The PDK used here is IHP SG13G2 with a modified .lib file: the timing, capacitance and power values were changed, while the .lef, .gds and wire RC files are unchanged. All results below are for the modified .lib, and differ from what the original PDK gives.

===== config.mk =====
export PLATFORM = ihp-sg13g2
export DESIGN_NAME = next_pc_sequencer
export DESIGN_NICKNAME = d
export VERILOG_FILES = /design/src/rtl/next_pc_sequencer.sv
export SDC_FILE = /design/constraint.sdc
export NUM_CORES = 1
export LEC_CHECK = 0
export BUFFER_PORTS_ARGS = -buffer_cell sg13g2_buf_1
export CORE_AREA = 20 20 182 185
export CTS_BUF_LIST = sg13g2_buf_16
export CTS_CLUSTER_DIAMETER = 40
export DETAILED_ROUTE_END_ITERATION = 7
export DIE_AREA = 0 0 202 205
export LIB_FILES = /design/modified/sg13g2_stdcell_typ_1p20V_25C.lib
export PLACE_DENSITY = 0.9
export SYNTH_ARGS = -nofsm -noshare
export SYNTH_HDL_FRONTEND = slang
export SYNTH_SLANG_ARGS = --single-unit

===== constraint.sdc =====
create_clock -name clk -period 7.95 [get_ports clk]
set_input_delay 1.9875 -clock clk [delete_from_list [all_inputs] [get_ports clk]]
set_output_delay 1.9875 -clock clk [all_outputs]
set_load 0.005 [all_outputs]

===== src/rtl/next_pc_sequencer.sv =====
// Six-step instruction sequencer that collects redirect requests during steps 0..4
// and registers the resolved next-PC on the edge leaving step 4.
module next_pc_sequencer (
  input  logic        clk,
  input  logic        reset,
  input  logic [31:0] pc_cur,
  input  logic        halt,
  input  logic        br_req,
  input  logic        br_taken,
  input  logic [15:0] br_off,
  input  logic        j_req,
  input  logic [25:0] j_tgt,
  input  logic        jr_req,
  input  logic [31:0] jr_tgt,
  output logic [31:0] pc_next,
  output logic [2:0]  step,
  output logic        pc_load,
  output logic [31:0] pc_plus4,
  output logic        misalign
);

  typedef enum logic [2:0] {
    STEP0 = 3'd0,
    STEP1 = 3'd1,
    STEP2 = 3'd2,
    STEP3 = 3'd3,
    STEP4 = 3'd4,
    STEP5 = 3'd5
  } step_t;

  step_t state, state_nxt;

  logic        accept, clear, commit;
  logic        jr_v, j_v, br_v;
  logic [29:0] jr_lat;
  logic [25:0] j_lat;
  logic [15:0] br_lat;
  logic        br_hit;
  logic        jr_eff, j_eff, br_eff;
  logic [29:0] jr_addr;
  logic [25:0] j_addr;
  logic [15:0] br_sel;
  logic [31:0] br_target;
  logic [31:0] target;

  // NOTE: sequential state uses <= so every flop samples pre-edge values; blocking
  // assignments here would make results depend on statement order.
  always_ff @(posedge clk) begin
    if (reset) state <= STEP0;
    else       state <= state_nxt;
  end

  // NOTE: defaulting every always_comb output first means no path leaves it
  // unassigned, so no latch is inferred.
  always_comb begin
    state_nxt = state;
    if (!halt) begin
      unique case (state)
        STEP0:   state_nxt = STEP1;
        STEP1:   state_nxt = STEP2;
        STEP2:   state_nxt = STEP3;
        STEP3:   state_nxt = STEP4;
        STEP4:   state_nxt = STEP5;
        default: state_nxt = STEP0;
      endcase
    end
  end

  always_comb begin
    step    = state;
    pc_load = (state == STEP5);
  end

  assign accept = !halt && (state != STEP5);
  assign clear  = !halt && (state == STEP5);
  assign commit = !halt && (state == STEP4);
  assign br_hit = br_req && br_taken;

  // NOTE: these are a handful of plain registers, so all of them are reset;
  // only large storage arrays would be left unreset.
  always_ff @(posedge clk) begin
    if (reset) begin
      jr_v   <= 1'b0;
      j_v    <= 1'b0;
      br_v   <= 1'b0;
      jr_lat <= '0;
      j_lat  <= '0;
      br_lat <= '0;
    end else if (clear) begin
      jr_v <= 1'b0;
      j_v  <= 1'b0;
      br_v <= 1'b0;
    end else if (accept) begin
      if (jr_req) begin
        jr_v   <= 1'b1;
        jr_lat <= jr_tgt[31:2];
      end
      if (j_req) begin
        j_v   <= 1'b1;
        j_lat <= j_tgt;
      end
      if (br_hit) begin
        br_v   <= 1'b1;
        br_lat <= br_off;
      end
    end
  end

  always_ff @(posedge clk) begin
    if (reset)                                     misalign <= 1'b0;
    else if (accept && jr_req && |jr_tgt[1:0])     misalign <= 1'b1;
  end

  // Same-edge requests take part in the step-4 resolution and overwrite older data.
  assign jr_eff  = jr_v || jr_req;
  assign j_eff   = j_v || j_req;
  assign br_eff  = br_v || br_hit;
  assign jr_addr = jr_req ? jr_tgt[31:2] : jr_lat;
  assign j_addr  = j_req  ? j_tgt        : j_lat;
  assign br_sel  = br_hit ? br_off       : br_lat;

  assign pc_plus4  = pc_cur + 32'd4;
  assign br_target = pc_plus4 + {{14{br_sel[15]}}, br_sel, 2'b00};

  always_comb begin
    target = pc_plus4;
    if (jr_eff)      target = {jr_addr, 2'b00};
    else if (j_eff)  target = {pc_plus4[31:28], j_addr, 2'b00};
    else if (br_eff) target = br_target;
  end

  always_ff @(posedge clk) begin
    if (reset)       pc_next <= '0;
    else if (commit) pc_next <= target;
  end

endmodule


===== ihp-sg13g2_excerpts/config.mk =====
# From ihp-sg13g2/config.mk (excerpt)
# A value set with ?= is a default, which the design's own settings replace.
export DONT_USE_CELLS += \
sg13g2_lgcp_1 \
sg13g2_sighold \
sg13g2_slgcp_1 \
sg13g2_dfrbp_2
export CORE_MARGIN ?= 17.5
export PLACE_DENSITY ?= 0.65
export MIN_ROUTING_LAYER    ?= Metal2
export MAX_ROUTING_LAYER    ?= Metal5

===== ihp-sg13g2_excerpts/tech.lef =====
# From ihp-sg13g2/lef/sg13g2_tech.lef (excerpt)
LAYER Metal2
  TYPE ROUTING ;
  DIRECTION VERTICAL ;
  PITCH 0.48 ;
  WIDTH 0.20 ;
END Metal2
LAYER Metal3
  TYPE ROUTING ;
  DIRECTION HORIZONTAL ;
  PITCH 0.42 ;
  WIDTH 0.20 ;
END Metal3
LAYER Metal4
  TYPE ROUTING ;
  DIRECTION VERTICAL ;
  PITCH 0.48 ;
  WIDTH 0.20 ;
END Metal4
LAYER Metal5
  TYPE ROUTING ;
  DIRECTION HORIZONTAL ;
  PITCH 0.42 ;
  WIDTH 0.20 ;
END Metal5
# From ihp-sg13g2/lef/sg13g2_stdcell.lef (excerpt)
SITE CoreSite
  CLASS CORE ;
  SIZE 0.48 BY 3.78 ;
END CoreSite

===== ihp-sg13g2_excerpts/setRC.tcl =====
# From ihp-sg13g2/setRC.tcl (excerpt)
# Resistance in kohm and capacitance in pF, per um of wire. Final timing uses extracted values instead.
set_layer_rc -layer Metal2 -resistance 2.53519E-03 -capacitance 1.69121E-04
set_layer_rc -layer Metal3 -resistance 1.54329E-03 -capacitance 1.82832E-04
set_layer_rc -layer Metal4 -resistance 6.31424E-04 -capacitance 1.66454E-04
set_layer_rc -layer Metal5 -resistance 6.84051E-04 -capacitance 8.57431E-05
set_wire_rc -signal -resistance 2.07259E-03 -capacitance 1.73072E-04
set_wire_rc -clock -resistance 2.48603E-03 -capacitance 1.44812E-04

===== ihp-sg13g2_excerpts/modified/cells.lib =====
/* modified .lib (not the original values) */
/* Excerpt of the modified library that the flow read. Cells: for some kinds of gate, the type with
   the most instances after synthesis (run 1). It also covers part of the worst setup path after
   synthesis (run 1). Some of that path's arcs have their delay table, with only the index points
   near the path's slews and loads. Of an arc's conditions, only those that set its delay on the
   path are kept. Further tables are examples, with their first few index points only. Other cells,
   attributes and tables are omitted. */
/* /design/modified/sg13g2_stdcell_typ_1p20V_25C.lib (modified) */
library (sg13g2_stdcell_typ_1p20V_25C) {
  delay_model : table_lookup;
  capacitive_load_unit (1,pf);
  leakage_power_unit : "1pW";
  time_unit : "1ns";
  voltage_unit : "1V";
  nom_voltage : 1.2;
  power_lut_template (POWER_7x7ds1) {
    variable_1 : input_transition_time;
    variable_2 : total_output_net_capacitance;
  }
  lu_table_template (TIMING_DELAY_7x7ds1) {
    variable_1 : input_net_transition;
    variable_2 : total_output_net_capacitance;
  }
  power_lut_template (passive_POWER_7x1ds1) {
    variable_1 : input_transition_time;
  }
  cell (sg13g2_a21oi_1) {
    area : 9.072;
    cell_leakage_power : 49.2251;
    pin (Y) {
      direction : "output";
      function : "!((A1*A2)+B1)";
      timing () {
        related_pin : "A1";
        timing_sense : negative_unate;
        timing_type : combinational;
        cell_rise (TIMING_DELAY_7x7ds1) {
          index_1 ("0.0186, 0.0966");
          index_2 ("0.001, 0.0234");
          values ( \
            "0.0478484, 0.182277", \
            "0.0741008, 0.215385" \
          );
        }
      }
      internal_power () {
        related_pin : "B1";
        rise_power (POWER_7x7ds1) {
          index_1 ("0.0186, 0.0966, 0.174");
          index_2 ("0.001, 0.0234");
          values ( \
            "0.00262369, 0.00314717", \
            "0.00255414, 0.00285601", \
            "0.00273431, 0.00276645" \
          );
        }
      }
    }
    pin (A1) {
      direction : "input";
      capacitance : 0.00253169;
      rise_capacitance : 0.00250817;
      fall_capacitance : 0.00255521;
    }
    pin (A2) {
      direction : "input";
      capacitance : 0.00256157;
      rise_capacitance : 0.00260049;
      fall_capacitance : 0.00252265;
    }
    pin (B1) {
      direction : "input";
      capacitance : 0.00241776;
      rise_capacitance : 0.00247699;
      fall_capacitance : 0.00235854;
    }
  }
  cell (sg13g2_and2_1) {
    area : 9.072;
    cell_leakage_power : 70.1811;
    pin (X) {
      direction : "output";
      function : "(A*B)";
    }
    pin (A) {
      direction : "input";
      capacitance : 0.00226288;
      rise_capacitance : 0.00226449;
      fall_capacitance : 0.00226126;
    }
    pin (B) {
      direction : "input";
      capacitance : 0.00225715;
      rise_capacitance : 0.00230465;
      fall_capacitance : 0.00220964;
    }
  }
  cell (sg13g2_and4_1) {
    area : 14.5152;
    pin (X) {
      direction : "output";
      function : "(A*B*C*D)";
      timing () {
        related_pin : "C";
        timing_sense : positive_unate;
        timing_type : combinational;
        cell_rise (TIMING_DELAY_7x7ds1) {
          index_1 ("0.0186, 0.0966");
          index_2 ("0.001, 0.0234, 0.039");
          values ( \
            "0.164169, 0.264859, 0.319455", \
            "0.198422, 0.299462, 0.354443" \
          );
        }
      }
    }
    pin (A) {
      direction : "input";
      capacitance : 0.0021091;
      rise_capacitance : 0.0020972;
      fall_capacitance : 0.00212099;
    }
    pin (B) {
      direction : "input";
      capacitance : 0.00222125;
      rise_capacitance : 0.00225193;
      fall_capacitance : 0.00219057;
    }
    pin (C) {
      direction : "input";
      capacitance : 0.00221716;
      rise_capacitance : 0.00225612;
      fall_capacitance : 0.00217819;
    }
    pin (D) {
      direction : "input";
      capacitance : 0.00222424;
      rise_capacitance : 0.00227161;
      fall_capacitance : 0.00217687;
    }
  }
  cell (sg13g2_buf_1) {
    area : 7.2576;
    cell_leakage_power : 46.3331;
    pin (X) {
      direction : "output";
      function : "A";
    }
    pin (A) {
      direction : "input";
      capacitance : 0.00285187;
      rise_capacitance : 0.00288884;
      fall_capacitance : 0.0028149;
    }
  }
  cell (sg13g2_buf_4) {
    area : 14.5152;
    pin (X) {
      direction : "output";
      function : "A";
      timing () {
        related_pin : "A";
        timing_sense : positive_unate;
        timing_type : combinational;
        cell_rise (TIMING_DELAY_7x7ds1) {
          index_1 ("0.0186, 0.0966, 0.174");
          index_2 ("0.001, 0.0936, 0.156");
          values ( \
            "0.0651937, 0.134754, 0.175254", \
            "0.103557, 0.174206, 0.214495", \
            "0.130703, 0.203627, 0.243761" \
          );
        }
      }
    }
    pin (A) {
      direction : "input";
      capacitance : 0.00466471;
      rise_capacitance : 0.00486259;
      fall_capacitance : 0.00446684;
    }
  }
  cell (sg13g2_dfrbpq_1) {
    area : 48.9888;
    cell_leakage_power : 265.468;
    pin (Q) {
      direction : "output";
      function : "IQ";
      timing () {
        related_pin : "CLK";
        timing_sense : non_unate;
        timing_type : rising_edge;
        cell_rise (TIMING_DELAY_7x7ds1) {
          index_1 ("0.0186, 0.0966");
          index_2 ("0.001, 0.0234, 0.039");
          values ( \
            "0.225089, 0.319041, 0.381416", \
            "0.279192, 0.373971, 0.436513" \
          );
        }
      }
    }
    pin (CLK) {
      direction : "input";
      capacitance : 0.00329592;
      rise_capacitance : 0.00353353;
      fall_capacitance : 0.00301871;
      internal_power () {
        rise_power (passive_POWER_7x1ds1) {
          index_1 ("0.0186, 0.0966");
          values ( \
            "0.0109363, 0.0105539" \
          );
        }
      }
    }
    pin (D) {
      direction : "input";
      capacitance : 0.00168935;
      rise_capacitance : 0.00167734;
      fall_capacitance : 0.00170137;
    }
    pin (RESET_B) {
      direction : "input";
      capacitance : 0.00605313;
      rise_capacitance : 0.00606494;
      fall_capacitance : 0.00604327;
    }
    ff (IQ,IQN) {
      clear : "RESET_B'";
      clocked_on : "CLK";
      next_state : "D";
    }
  }
  cell (sg13g2_inv_1) {
    area : 5.4432;
    cell_leakage_power : 44.1022;
    pin (Y) {
      direction : "output";
      function : "!(A)";
      timing () {
        related_pin : "A";
        timing_sense : negative_unate;
        timing_type : combinational;
        cell_rise (TIMING_DELAY_7x7ds1) {
          index_1 ("0.0186, 0.0966");
          index_2 ("0.001, 0.0234, 0.039");
          values ( \
            "0.0176856, 0.0730113, 0.110198", \
            "0.0342567, 0.109546, 0.148214" \
          );
        }
      }
    }
    pin (A) {
      direction : "input";
      capacitance : 0.00289612;
      rise_capacitance : 0.00294839;
      fall_capacitance : 0.00284387;
    }
  }
  cell (sg13g2_mux2_1) {
    area : 18.144;
    cell_leakage_power : 142.877;
    pin (X) {
      direction : "output";
      function : "(!S*A0)+(S*A1)";
      timing () {
        related_pin : "A0";
        timing_sense : positive_unate;
        timing_type : combinational;
        cell_rise (TIMING_DELAY_7x7ds1) {
          index_1 ("0.0186, 0.0966, 0.174");
          index_2 ("0.001, 0.0234, 0.039");
          values ( \
            "0.0769849, 0.1458, 0.189055", \
            "0.111591, 0.18073, 0.22408", \
            "0.13514, 0.20515, 0.248638" \
          );
        }
      }
    }
    pin (A0) {
      direction : "input";
      capacitance : 0.00305861;
      rise_capacitance : 0.00310531;
      fall_capacitance : 0.00301189;
    }
    pin (A1) {
      direction : "input";
      capacitance : 0.00317307;
      rise_capacitance : 0.00321959;
      fall_capacitance : 0.00312655;
    }
    pin (S) {
      direction : "input";
      capacitance : 0.00555534;
      rise_capacitance : 0.00560625;
      fall_capacitance : 0.00550443;
    }
  }
  cell (sg13g2_nand2_1) {
    area : 7.2576;
    cell_leakage_power : 59.3093;
    pin (Y) {
      direction : "output";
      function : "!(A*B)";
      internal_power () {
        related_pin : "B";
        rise_power (POWER_7x7ds1) {
          index_1 ("0.0186, 0.0966");
          index_2 ("0.001, 0.0234");
          values ( \
            "0.00193733, 0.00208386", \
            "0.00178582, 0.00194866" \
          );
        }
      }
    }
    pin (A) {
      direction : "input";
      capacitance : 0.00343426;
      rise_capacitance : 0.00348389;
      fall_capacitance : 0.00338462;
    }
    pin (B) {
      direction : "input";
      capacitance : 0.00354396;
      rise_capacitance : 0.00368428;
      fall_capacitance : 0.00340364;
    }
  }
  cell (sg13g2_nand3_1) {
    area : 9.072;
    pin (Y) {
      direction : "output";
      function : "!(A*B*C)";
      timing () {
        related_pin : "C";
        timing_sense : negative_unate;
        timing_type : combinational;
        cell_fall (TIMING_DELAY_7x7ds1) {
          index_1 ("0.0186, 0.0966, 0.174");
          index_2 ("0.001, 0.0234");
          values ( \
            "0.0611517, 0.205989", \
            "0.0886954, 0.239426", \
            "0.106881, 0.267696" \
          );
        }
      }
    }
    pin (A) {
      direction : "input";
      capacitance : 0.00342693;
      rise_capacitance : 0.00346973;
      fall_capacitance : 0.00338412;
    }
    pin (B) {
      direction : "input";
      capacitance : 0.00358129;
      rise_capacitance : 0.00370674;
      fall_capacitance : 0.00345584;
    }
    pin (C) {
      direction : "input";
      capacitance : 0.00354521;
      rise_capacitance : 0.0036893;
      fall_capacitance : 0.00340113;
    }
  }
  cell (sg13g2_nor2_1) {
    area : 7.2576;
    cell_leakage_power : 71.3142;
    pin (Y) {
      direction : "output";
      function : "!(A+B)";
    }
    pin (A) {
      direction : "input";
      capacitance : 0.00255417;
      rise_capacitance : 0.00253023;
      fall_capacitance : 0.00257811;
    }
    pin (B) {
      direction : "input";
      capacitance : 0.00245201;
      rise_capacitance : 0.00251393;
      fall_capacitance : 0.00239009;
    }
  }
  cell (sg13g2_nor4_2) {
    area : 21.7728;
    pin (Y) {
      direction : "output";
      function : "!(A+B+C+D)";
      timing () {
        related_pin : "C";
        timing_sense : negative_unate;
        timing_type : combinational;
        cell_rise (TIMING_DELAY_7x7ds1) {
          index_1 ("0.0966, 0.174, 0.3294, 0.6408");
          index_2 ("0.001, 0.0468");
          values ( \
            "0.143956, 0.490786", \
            "0.16385, 0.521146", \
            "0.192384, 0.582664", \
            "0.230174, 0.694017" \
          );
        }
      }
    }
    pin (A) {
      direction : "input";
      capacitance : 0.00483746;
      rise_capacitance : 0.00478157;
      fall_capacitance : 0.00489334;
    }
    pin (B) {
      direction : "input";
      capacitance : 0.00480241;
      rise_capacitance : 0.00478784;
      fall_capacitance : 0.00481698;
    }
    pin (C) {
      direction : "input";
      capacitance : 0.00476453;
      rise_capacitance : 0.00478813;
      fall_capacitance : 0.00474093;
    }
    pin (D) {
      direction : "input";
      capacitance : 0.00464853;
      rise_capacitance : 0.00480369;
      fall_capacitance : 0.00449338;
    }
  }
  cell (sg13g2_o21ai_1) {
    area : 9.072;
    cell_leakage_power : 110.177;
    pin (Y) {
      direction : "output";
      function : "!((A1+A2)*B1)";
      timing () {
        related_pin : "A1";
        timing_sense : negative_unate;
        timing_type : combinational;
        cell_rise (TIMING_DELAY_7x7ds1) {
          index_1 ("0.0186, 0.0966, 0.174");
          index_2 ("0.001, 0.0234");
          values ( \
            "0.0882308, 0.295188", \
            "0.12586, 0.337962", \
            "0.150327, 0.37457" \
          );
        }
      }
    }
    pin (A1) {
      direction : "input";
      capacitance : 0.00364127;
      rise_capacitance : 0.00374131;
      fall_capacitance : 0.00354123;
    }
    pin (A2) {
      direction : "input";
      capacitance : 0.00360785;
      rise_capacitance : 0.00380974;
      fall_capacitance : 0.00340595;
    }
    pin (B1) {
      direction : "input";
      capacitance : 0.0034664;
      rise_capacitance : 0.00356359;
      fall_capacitance : 0.00336921;
    }
  }
  cell (sg13g2_or2_1) {
    area : 9.072;
    cell_leakage_power : 59.7454;
    pin (X) {
      direction : "output";
      function : "(A+B)";
      timing () {
        related_pin : "A";
        timing_sense : positive_unate;
        timing_type : combinational;
        cell_rise (TIMING_DELAY_7x7ds1) {
          index_1 ("0.0186, 0.0966");
          index_2 ("0.001, 0.0234, 0.039");
          values ( \
            "0.065949, 0.143139, 0.193956", \
            "0.109431, 0.187233, 0.238111" \
          );
        }
      }
    }
    pin (A) {
      direction : "input";
      capacitance : 0.00288844;
      rise_capacitance : 0.00287738;
      fall_capacitance : 0.00289948;
    }
    pin (B) {
      direction : "input";
      capacitance : 0.00268763;
      rise_capacitance : 0.00274828;
      fall_capacitance : 0.00262697;
    }
  }
  cell (sg13g2_tiehi) {
    area : 7.2576;
    cell_leakage_power : 33.0977;
    pin (L_HI) {
      direction : "output";
      function : "1";
    }
  }
  cell (sg13g2_xnor2_1) {
    area : 14.5152;
    cell_leakage_power : 91.5405;
    pin (Y) {
      direction : "output";
      function : "!(A^B)";
    }
    pin (A) {
      direction : "input";
      capacitance : 0.00562179;
      rise_capacitance : 0.00565498;
      fall_capacitance : 0.0055886;
    }
    pin (B) {
      direction : "input";
      capacitance : 0.00508831;
      rise_capacitance : 0.00510961;
      fall_capacitance : 0.00506701;
    }
  }
  cell (sg13g2_xor2_1) {
    area : 14.5152;
    pin (X) {
      direction : "output";
      function : "(A^B)";
      timing () {
        related_pin : "B";
        timing_sense : positive_unate;
        timing_type : combinational;
        when : "!A";
        cell_fall (TIMING_DELAY_7x7ds1) {
          index_1 ("0.0966, 0.174, 0.3294");
          index_2 ("0.001, 0.0234, 0.039");
          values ( \
            "0.121152, 0.188497, 0.226828", \
            "0.144108, 0.213147, 0.251937", \
            "0.176652, 0.249061, 0.287925" \
          );
        }
      }
    }
    pin (A) {
      direction : "input";
      capacitance : 0.00574527;
      rise_capacitance : 0.00581365;
      fall_capacitance : 0.00567688;
    }
    pin (B) {
      direction : "input";
      capacitance : 0.00513561;
      rise_capacitance : 0.00521677;
      fall_capacitance : 0.00505445;
    }
  }
}

# results with the modified .lib
* Cells and area after synthesis (run 1), for the excerpt's cell types
** Cells by type
- nand2_1 :: count 220, area of all instances 1596.7 µm²
- a21oi_1 :: count 150, area of all instances 1360.8 µm²
- nor2_1 :: count 112, area of all instances 812.9 µm²
- dfrbpq_1 :: count 111, area of all instances 5437.8 µm²
- o21ai_1 :: count 99, area of all instances 898.1 µm²
- buf_1 :: count 95, area of all instances 689.5 µm²
- nand3_1 :: count 49, area of all instances 444.5 µm²
- inv_1 :: count 49, area of all instances 266.7 µm²
- xnor2_1 :: count 30, area of all instances 435.5 µm²
- and2_1 :: count 30, area of all instances 272.2 µm²
- mux2_1 :: count 24, area of all instances 435.5 µm²
- and4_1 :: count 15, area of all instances 217.7 µm²
- or2_1 :: count 12, area of all instances 108.9 µm²
- xor2_1 :: count 11, area of all instances 159.7 µm²
- buf_4 :: count 6, area of all instances 87.1 µm²
- nor4_2 :: count 5, area of all instances 108.9 µm²
- tiehi :: count 1, area of all instances 7.3 µm²
- other types (17) :: count 254, area of all instances 2847.9 µm²
- all cells :: count 1273, area of all instances 16187.4 µm²

* Worst setup path after synthesis (run 1), arc by arc
Ideal clock, no wire load.
** Start of the path
- Path type :: in2out
- Arrival at the input port :: 1.9875 ns
** Arcs
- buf_8 :: arc A to X, edge in and out rise to rise, input transition 0.0000 ns, output load 0.0243 pF, arc delay 0.0515 ns
- and4_1 :: arc C to X, edge in and out rise to rise, input transition 0.0228 ns, output load 0.0049 pF, arc delay 0.1834 ns
- buf_4 :: arc A to X, edge in and out rise to rise, input transition 0.0555 ns, output load 0.0231 pF, arc delay 0.1001 ns
- nand4_1 :: arc B to Y, edge in and out rise to fall, input transition 0.0382 ns, output load 0.0169 pF, arc delay 0.2198 ns
- nor4_2 :: arc C to Y, edge in and out fall to rise, input transition 0.2335 ns, output load 0.0088 pF, arc delay 0.2374 ns
- and2_1 :: arc B to X, edge in and out rise to rise, input transition 0.1952 ns, output load 0.0049 pF, arc delay 0.1685 ns
- buf_4 :: arc A to X, edge in and out rise to rise, input transition 0.0458 ns, output load 0.0235 pF, arc delay 0.0956 ns
- and4_1 :: arc D to X, edge in and out rise to rise, input transition 0.0382 ns, output load 0.0074 pF, arc delay 0.2061 ns
- and3_1 :: arc B to X, edge in and out rise to rise, input transition 0.0673 ns, output load 0.0029 pF, arc delay 0.1508 ns
- buf_1 :: arc A to X, edge in and out rise to rise, input transition 0.0391 ns, output load 0.0151 pF, arc delay 0.0918 ns
- nand3_1 :: arc C to Y, edge in and out rise to fall, input transition 0.0653 ns, output load 0.0084 pF, arc delay 0.1268 ns
- xor2_1 :: arc B to X, edge in and out fall to fall, input transition 0.1016 ns, output load 0.0071 pF, arc delay 0.1410 ns
- inv_1 :: arc A to Y, edge in and out fall to rise, input transition 0.0800 ns, output load 0.0084 pF, arc delay 0.0544 ns
** At the end point
- Arrival :: 3.8145 ns
- Required time :: 5.9625 ns
- Slack :: 2.1480 ns

# results with the modified .lib
==> results of run 1 <==
## cells in the mapped netlist, drive strengths merged, types with 22 or more instances
cell,n
mux2,24
nand3,49
and2,30
nor2,115
dfrbpq,111
nand2,220
nor4,24
buf,109
xnor2,30
nand2b,22
o21ai,99
nor3,67
a21oi,150
inv,49
nand4,26
a21o,24
## final timing paths
check                              start                  endpoint  slack (ns)  cells past startpoint
hold / removal     misalign$_SDFFE_PP0P_     misalign$_SDFFE_PP0P_        0.39                      2
setup / recovery               pc_cur[4]              pc_plus4[31]        1.52                     11
setup reg to reg  br_lat[0]$_SDFFE_PP0P_  pc_next[31]$_SDFFE_PP0P_        4.96                     12
hold reg to reg    misalign$_SDFFE_PP0P_     misalign$_SDFFE_PP0P_        0.39                      2
## worst max-delay path, cell delays in order
cell     delay (ns)
buf_1          0.13
and4_1         0.38
nand4_1        0.37
nor4_2         0.28
and2_1         0.29
and4_1         0.27
and3_1         0.23
nand3_1        0.17
xor2_1         0.16
inv_1          0.07
buf_1          0.09
## layout make-up
cell class | instances | area, um2
sequential | 111 | 5440
inverter | 49 | 267
clock inverter | 1 | 5.44
timing repair buffer | 284 | 2060
tie | 111 | 806
clock buffer | 17 | 771
multi-input combinational | 1003 | 9600
fill | 1278 | 6740
## routing by layer
| layer | GRT usage (%) | part of all wire, % |
|---|---|---|
| Metal4 | 0.560 | 8.8 |
| Metal5 | 0 | 0.070 |
| Metal3 | 19.3 | 41 |
| Metal2 | 36.5 | 50 |
## through the flow
stage	setup WS (ns)	utilization, %	power, mW
after floorplan	2.15	-	0.941
after global placement	1.65	70.8	1.01
after detailed placement	1.56	70.8	1.01
after CTS	1.55	73.8	1.63
after global routing	1.31	73.8	1.67
final	1.52	73.8	1.63
## cells by family (layout without fill, tap and decap cells)
kind of cell | count (synthesis) | count (layout) | share of synthesized area [%]
flip-flops | 111 | 111 | 33.6
XOR/XNOR | 41 | 41 | 3.68
buffers and inverters | 158 | 351 | 7.07
other | 1 | 111 | 0.0448
AND/OR/NAND/NOR | 625 | 625 | 33.8
multiplexers | 25 | 25 | 2.93
AO/OA/AOI/OAI | 312 | 312 | 18.9
## registers in the layout (all words and copies together), names as in the netlist
signal    flops
pc_next      32
jr_lat       30
j_lat        26
br_lat       16
step          3
br_v          1
j_v           1
jr_v          1
misalign      1
## power breakdown
part           switching, mW  internal, mW  total [mW]
sequential           0.00868         0.774       0.783
clock                  0.184         0.430       0.615
combinational          0.143        0.0893       0.232
==> results_dict.tcl, run 1 <==
set metrics [dict create \
    synth_area_mm2 0.0162 \
    worst_ep_required_time_ns 5.96 \
    fin_area_mm2 0.0189 \
    h-tree-depth 4 \
    post-route-period-util_pct 80.9 \
    yosys_warnings 1 \
    num_antenna_cells 0 \
    grt_use_total_pct 13.5 \
    clkSlewWorstSetupHoldPaths_ns 0.02 \
    ir_drop_v 0.00629 \
    yosysTopAreaCellShare_pct 33.6 \
    path_class "in2out" \
    vias_per_cell 6.49 \
    routed_wirelength_um 42800 \
    port-buffer-count 181 \
    yosys-top-cells-area "dfrbpq_1, nand2_1, a21oi_1" \
    ant_nets 0 \
    vias 10200 \
    cts_setup_buffers 0 \
    metal4_length_um 3760 \
    clock_path_buffers 2 \
    holdWs_ns 0.390 \
    wire_per_inst_um 27.1 \
    remaining_drc_errors 0 \
    critPathCaptureType "output port" \
    cts_inserted_buffers 17 \
    drive_gt1_share_pct 1.78 \
    finalCriticalPeriod_ns 6.43 \
    clock_skew_ns 0.0116 \
    final_common_cell "buf_1" \
    drv_slew 0 \
    die_w_um 202 \
    slew_headroom_pct 82.1 \
    violations "max-fanout violations" \
    wl_metal3_um 17500 \
    status "complete, but fails checks" \
    clock.fmax_mhz 155 \
    core_region_area_mm2 0.0257 \
    maxCapViolCount 0 \
    cellLeakagePower_nw 283 \
    yosysSeqAreaShare_pct 33.6 \
    final_nets 1690 \
    worstHoldPathType "reg2reg" \
    holdBufCountCts 0 \
    syn_inst 1273 \
    drv_fanout 1 \
    io_pins 182 \
    grt_first_pass_wirelength_um 65600 \
    dp_hpwl_um 35000 \
    hold_viol 0 \
    cts_tree "built" \
    grt_pass1_vias 9504 \
    die_area_mm2 0.0414 \
    drt_iter0_drc 1041 \
    worstSkewPairLatency_ns 0.22 \
    gp_congestion 0.580 \
    grt_remaining_overflow 0 \
    placed_area_mm2 0.0182 \
    ctsResizeCount 0 \
    initial_utilization_pct 63.0 \
    cts_root_buffer "buf_16" \
    wl_metal2_um 21400 \
    netlist-cell-type-count 34 \
    layout_common_cells "buf_1, nand2_1, a21oi_1" \
    rows 42 \
    syn2layout_area_growth_pct 17.0 \
    rsz0062_at_grt "false" \
    instances_no_fill 1576 \
    arrival_ns 4.44 \
    critPathLaunchType "primary input" \
    antenna_found_initial 0 \
    worst_pin_slew_ns 0.449 \
    synth-seq-cells 111 \
    powerDensity_mw_per_mm2 86.0 \
    cp_max_fo 7 \
    cts_sinks 111 \
    synth_area_leader_cell "dfrbpq_1" \
    syn_area_per_cell_um2 12.7 \
    die_h_um 205 \
    setup_tns_ns 0 \
    setup_viol 0 \
    n_tap_cell 0 \
    dp.cells 1558 \
    grt_max_degree 17 \
    synthFlopType "dfrbpq_1" \
    drtPass1Iterations 5 \
]
Power figures use the tool's default switching activity.
==> run 2, diff against run 1 <==
- CORE_AREA: 20 20 182 185 -> 20 20 196 199
- DIE_AREA: 0 0 202 205 -> 0 0 216 219
- PLACE_DENSITY: 0.9 -> 0.81
- clock period: 7.95 -> 5.4 ns (I/O delays scaled with it)
# results with the modified .lib
==> results_dict.tcl, run 2 (synthesis results as in run 1) <==
set metrics [dict create \
    status "complete, but fails checks" \
    violations "max-fanout violations" \
    drv_fanout 1 \
    remaining_drc_errors 0 \
    clockPowerShare_pct 38.0 \
    antenna_found_initial 0 \
    grt_max_degree 17 \
    utilization_pct 62.0 \
    total_power_mw 2.41 \
    hp-start "misalign$_SDFFE_PP0P_" \
    netSwitchingFraction_pct 20.9 \
    final_nets 1688 \
    syn2layout_area_growth_pct 16.9 \
    reg2reg_from "br_lat[0]$_SDFFE_PP0P_" \
    wire_per_inst_um 27.4 \
    seq_power_share_pct 47.8 \
    holdBufCountCts 0 \
    rsz0062_at_grt "false" \
    die_w_um 216 \
    finalCriticalPeriod_ns 4.94 \
    arrival_ns 3.59 \
    post-route-period-util_pct 91.5 \
    grt_first_pass_wirelength_um 66300 \
    die_area_mm2 0.0473 \
    routed_wirelength_um 43100 \
    path_cells "buf_1 > and4_1 > nand4_1 > nor4_2 > and2_1 > and4_1 > and3_1 > nand3_1 > xor2_1 > inv_1 > buf_1" \
    regMostFlops "pc_next" \
    switching_power_mw 0.504 \
    die_h_um 219 \
    cp.buffers_inverters 3 \
    setup_tns_ns 0 \
    hold_viol 0 \
    p_comb_share_pct 14.1 \
    clock_path_buffers 2 \
    dp.cells 1556 \
    num_antenna_cells 0 \
    setup_viol 0 \
    metal4_length_um 1910 \
    wl_metal2_um 22000 \
    cellLeakagePower_nw 446 \
    clock_skew_ns 0.0212 \
    final_common_cell "buf_1" \
    top_regs "pc_next (32), jr_lat (30), j_lat (26)" \
    ctsResizeCount 0 \
    worstHoldPathType "reg2reg" \
    grt_remaining_overflow 0 \
    path_class "in2out" \
    grt_use_total_pct 12.0 \
    cp_top_family "simple AND/OR/NAND/NOR gates" \
    vias_per_cell 6.28 \
    gp_congestion 0.579 \
    critPathLaunchType "primary input" \
    cts_setup_buffers 0 \
    n_tap_cell 0 \
    ant_nets 0 \
    drv_slew 0 \
    fin_area_mm2 0.0189 \
    grt_pass1_vias 9644 \
    setup_slack_ns 0.456 \
    slew_headroom_pct 81.4 \
    core_region_area_mm2 0.0305 \
    layout_common_cells "buf_1, nand2_1, a21oi_1" \
    maxCapViolCount 0 \
    io_pins 182 \
    cts_root_buffer "buf_16" \
    h-tree-depth 4 \
    worst_pin_slew_ns 0.465 \
    cts_inserted_buffers 17 \
    cp_slowest_cell "and4_1" \
    worstSkewPairLatency_ns 0.23 \
    largest_reg_flops 32 \
    placed_area_mm2 0.0182 \
    instances_no_fill 1574 \
    internal_power_mw 1.90 \
    rows 46 \
    wl_metal3_um 19100 \
    port-buffer-count 181 \
    critPathCaptureType "output port" \
    post-place-ws_ns 0.509 \
    vias 9885 \
    cts_tree "built" \
    powerDensity_mw_per_mm2 127 \
    ir_drop_v 0.00534 \
    drive_gt1_share_pct 1.78 \
    drtPass1Iterations 4 \
    critPathMaxStageDelay_ns 0.31 \
    cp_max_fo 7 \
    initial_utilization_pct 53.0 \
    holdWs_ns 0.391 \
    dp_hpwl_um 35800 \
    clkSlewWorstSetupHoldPaths_ns 0.03 \
    clock.fmax_mhz 202 \
    drt_iter0_drc 644 \
    cts_sinks 111 \
    worst_ep_required_time_ns 4.05 \
    cp-startpoint "pc_cur[4]" \
]
## run 2: power by group through the flow
stage | clock (mW) | sequential (mW) | combinational (mW)
5_1_grt | 0.951 | 1.15 | 0.375
2_1_floorplan | 0 | 1.16 | 0.229
4_1_cts | 0.921 | 1.15 | 0.335
3_3_place_gp | 0 | 1.16 | 0.326
3_5_place_dp | 0 | 1.16 | 0.334
6_report | 0.916 | 1.15 | 0.340
## run 2: worst min-delay path: cells and delay by family, from the launching register on
family | cells | cell delay (ns)
buf+inv | 1 | 0.03
flops | 1 | 0.25
compound gates | 1 | 0.05
## run 2: area by class of cell
class / instances / area (um2)
Clock inverter: 1 / 5.44
Timing Repair Buffer: 282 / 2050
Fill cell: 1748 / 11600
Inverter: 49 / 267
Clock buffer: 17 / 771
Sequential cell: 111 / 5440
Multi-Input combinational cell: 1003 / 9600
Tie cell: 111 / 806
## run 2: routing by layer
metal,share of wire (%),vias to the layer above,global-route usage (%)
Metal1,-,4981,-
Metal2,51,4558,30.6
Metal3,44,342,18.7
Metal4,4.4,4,0.160
Metal5,0.084,-,0
## run 2: path summary, 6_finish.rpt
check | end | slack (ns) | cells past startpoint
setup / recovery | pc_plus4[31] | 0.46 | 11
hold / removal | misalign$_SDFFE_PP0P_ | 0.39 | 2
setup reg to reg | pc_next[31]$_SDFFE_PP0P_ | 2.49 | 13
hold reg to reg | misalign$_SDFFE_PP0P_ | 0.39 | 2
==> run 3, diff against run 2 <==
- BUFFER_PORTS_ARGS: -buffer_cell sg13g2_buf_1 -> default
- CORE_AREA: 20 20 196 199 -> 20 20 174 177
- DIE_AREA: 0 0 216 219 -> 0 0 194 197
- DONT_BUFFER_PORTS: default -> 1
- PLACE_DENSITY: 0.81 -> 0.89
- clock period: 5.4 -> 6.4 ns (I/O delays scaled with it)
# results with the modified .lib
==> results_dict.tcl, run 3 (synthesis results as in run 1) <==
set metrics [dict create \
    status "complete, but fails checks" \
    violations "max-fanout violations" \
    final_common_cell "nand2_1" \
    routed_wirelength_um 40300 \
    instances_no_fill 1360 \
    critPathCaptureType "output port" \
    arrival_ns 3.79 \
    die_h_um 197 \
    wire_per_inst_um 29.6 \
    slew_headroom_pct 79.5 \
    cts_sinks 111 \
    worstSkewPairLatency_ns 0.22 \
    grt_max_degree 103 \
    gp_congestion 0.554 \
    placed_area_mm2 0.0166 \
    grt_first_pass_wirelength_um 61700 \
    h-tree-depth 4 \
    worst_pin_slew_ns 0.513 \
    drv_slew 0 \
    cts_tree "built" \
    cellLeakagePower_nw 251 \
    vias 9374 \
    clkSlewWorstSetupHoldPaths_ns 0.02 \
    path_class "in2out" \
    holdBufCountCts 0 \
    initial_utilization_pct 69.7 \
    grt_pass1_vias 8680 \
    num_antenna_cells 0 \
    post-route-period-util_pct 84.3 \
    cts_inserted_buffers 17 \
    total_power_mw 1.97 \
    ctsResizeCount 0 \
    clock.fmax_mhz 185 \
    drv_fanout 1 \
    drt_iter0_drc 887 \
    syn2layout_area_growth_pct 7.35 \
    io_pins 182 \
    ir_drop_v 0.00225 \
    setup_viol 0 \
    remaining_drc_errors 0 \
    drtPass1Iterations 5 \
    drive_gt1_share_pct 2.06 \
    final_nets 1474 \
    critPathLaunchType "primary input" \
    top_regs "pc_next (32), jr_lat (30), j_lat (26)" \
    cts_setup_buffers 0 \
    die_area_mm2 0.0382 \
    ant_nets 0 \
    hold_viol 0 \
    whs_path_depth 2 \
    die_w_um 194 \
    rows 40 \
    p_comb_share_pct 11.8 \
    rsz0062_at_grt "false" \
    finalCriticalPeriod_ns 5.39 \
    clockPowerShare_pct 38.8 \
    n_tap_cell 0 \
    worstHoldPathType "reg2reg" \
    switching_power_mw 0.383 \
    dp.cells 1342 \
    internal_power_mw 1.58 \
    antenna_found_initial 0 \
    fin_area_mm2 0.0174 \
    clock_skew_ns 0.0130 \
    maxCapViolCount 0 \
    grt_use_total_pct 14.0 \
    regMostFlops "pc_next" \
    ff2ff_setup_slack_ns 3.54 \
    grt_remaining_overflow 0 \
    cts_root_buffer "buf_16" \
    dp_hpwl_um 32300 \
    powerDensity_mw_per_mm2 113 \
    vias_per_cell 6.89 \
    netSwitchingFraction_pct 19.5 \
    ff2ff_path_depth 12 \
    cp_max_fo 7 \
    core_region_area_mm2 0.0232 \
    largest_reg_flops 32 \
    clock_path_buffers 2 \
    layout_common_cells "nand2_1, a21oi_1, nor2_1" \
    setup_tns_ns 0 \
    seq_power_share_pct 49.4 \
    port-buffer-count 0 \
    worst_ep_required_time_ns 4.80 \
]
-- run 3: worst max-delay path, stage by stage --
cell	delay, ns
and4_1	0.34
nand4_1	0.42
nor4_2	0.28
and2_1	0.27
and4_1	0.26
and3_1	0.23
nand3_1	0.16
xor2_1	0.16
inv_1	0.07
-- run 3: stage by stage --
| stage | hold slack [ns] | setup slack [ns] | utilization [%] |
|---|---|---|---|
| 2_1_floorplan | 0.366 | 1.37 | - |
| 3_3_place_gp | 0.380 | 1.11 | 71.5 |
| 3_5_place_dp | 0.387 | 1.04 | 71.5 |
| 4_1_cts | 0.396 | 1.04 | 74.8 |
| 5_1_grt | 0.414 | 0.836 | 74.8 |
| 6_report | 0.393 | 1.01 | 74.8 |
-- run 3: metal layers --
layer   global-route usage (%)  vias up  wire (um)
Metal5                       0        -         29
Metal4                    1.10        4       3380
Metal1                       -     4555          -
Metal3                    20.3      523      16800
Metal2                    36.2     4292      20100
-- run 3: power groups by stage --
stage               clock network (mW)  logic, mW  registers, mW
finish                           0.763      0.231          0.972
global route                     0.789      0.255          0.974
CTS                              0.765      0.227          0.972
detailed placement                   0      0.225          0.979
global placement                     0      0.219          0.979
floorplan                            0      0.193          0.975
-- run 3: final cells by class --
class	count	area, um2
tie cells	111	806
clock inverters	1	5.44
repair buffers	68	494
flip-flops and latches	111	5440
multi-input cells	1003	9600
inverters	49	267
clock buffers	17	771
fillers	1119	5850
-- run 3: final timing paths --
path,to,from
max,pc_plus4[31],pc_cur[5]
min,jr_lat[26]$_SDFFE_PP0P_,jr_lat[26]$_SDFFE_PP0P_
max reg2reg,pc_next[31]$_SDFFE_PP0P_,br_lat[0]$_SDFFE_PP0P_
min reg2reg,jr_lat[26]$_SDFFE_PP0P_,jr_lat[26]$_SDFFE_PP0P_
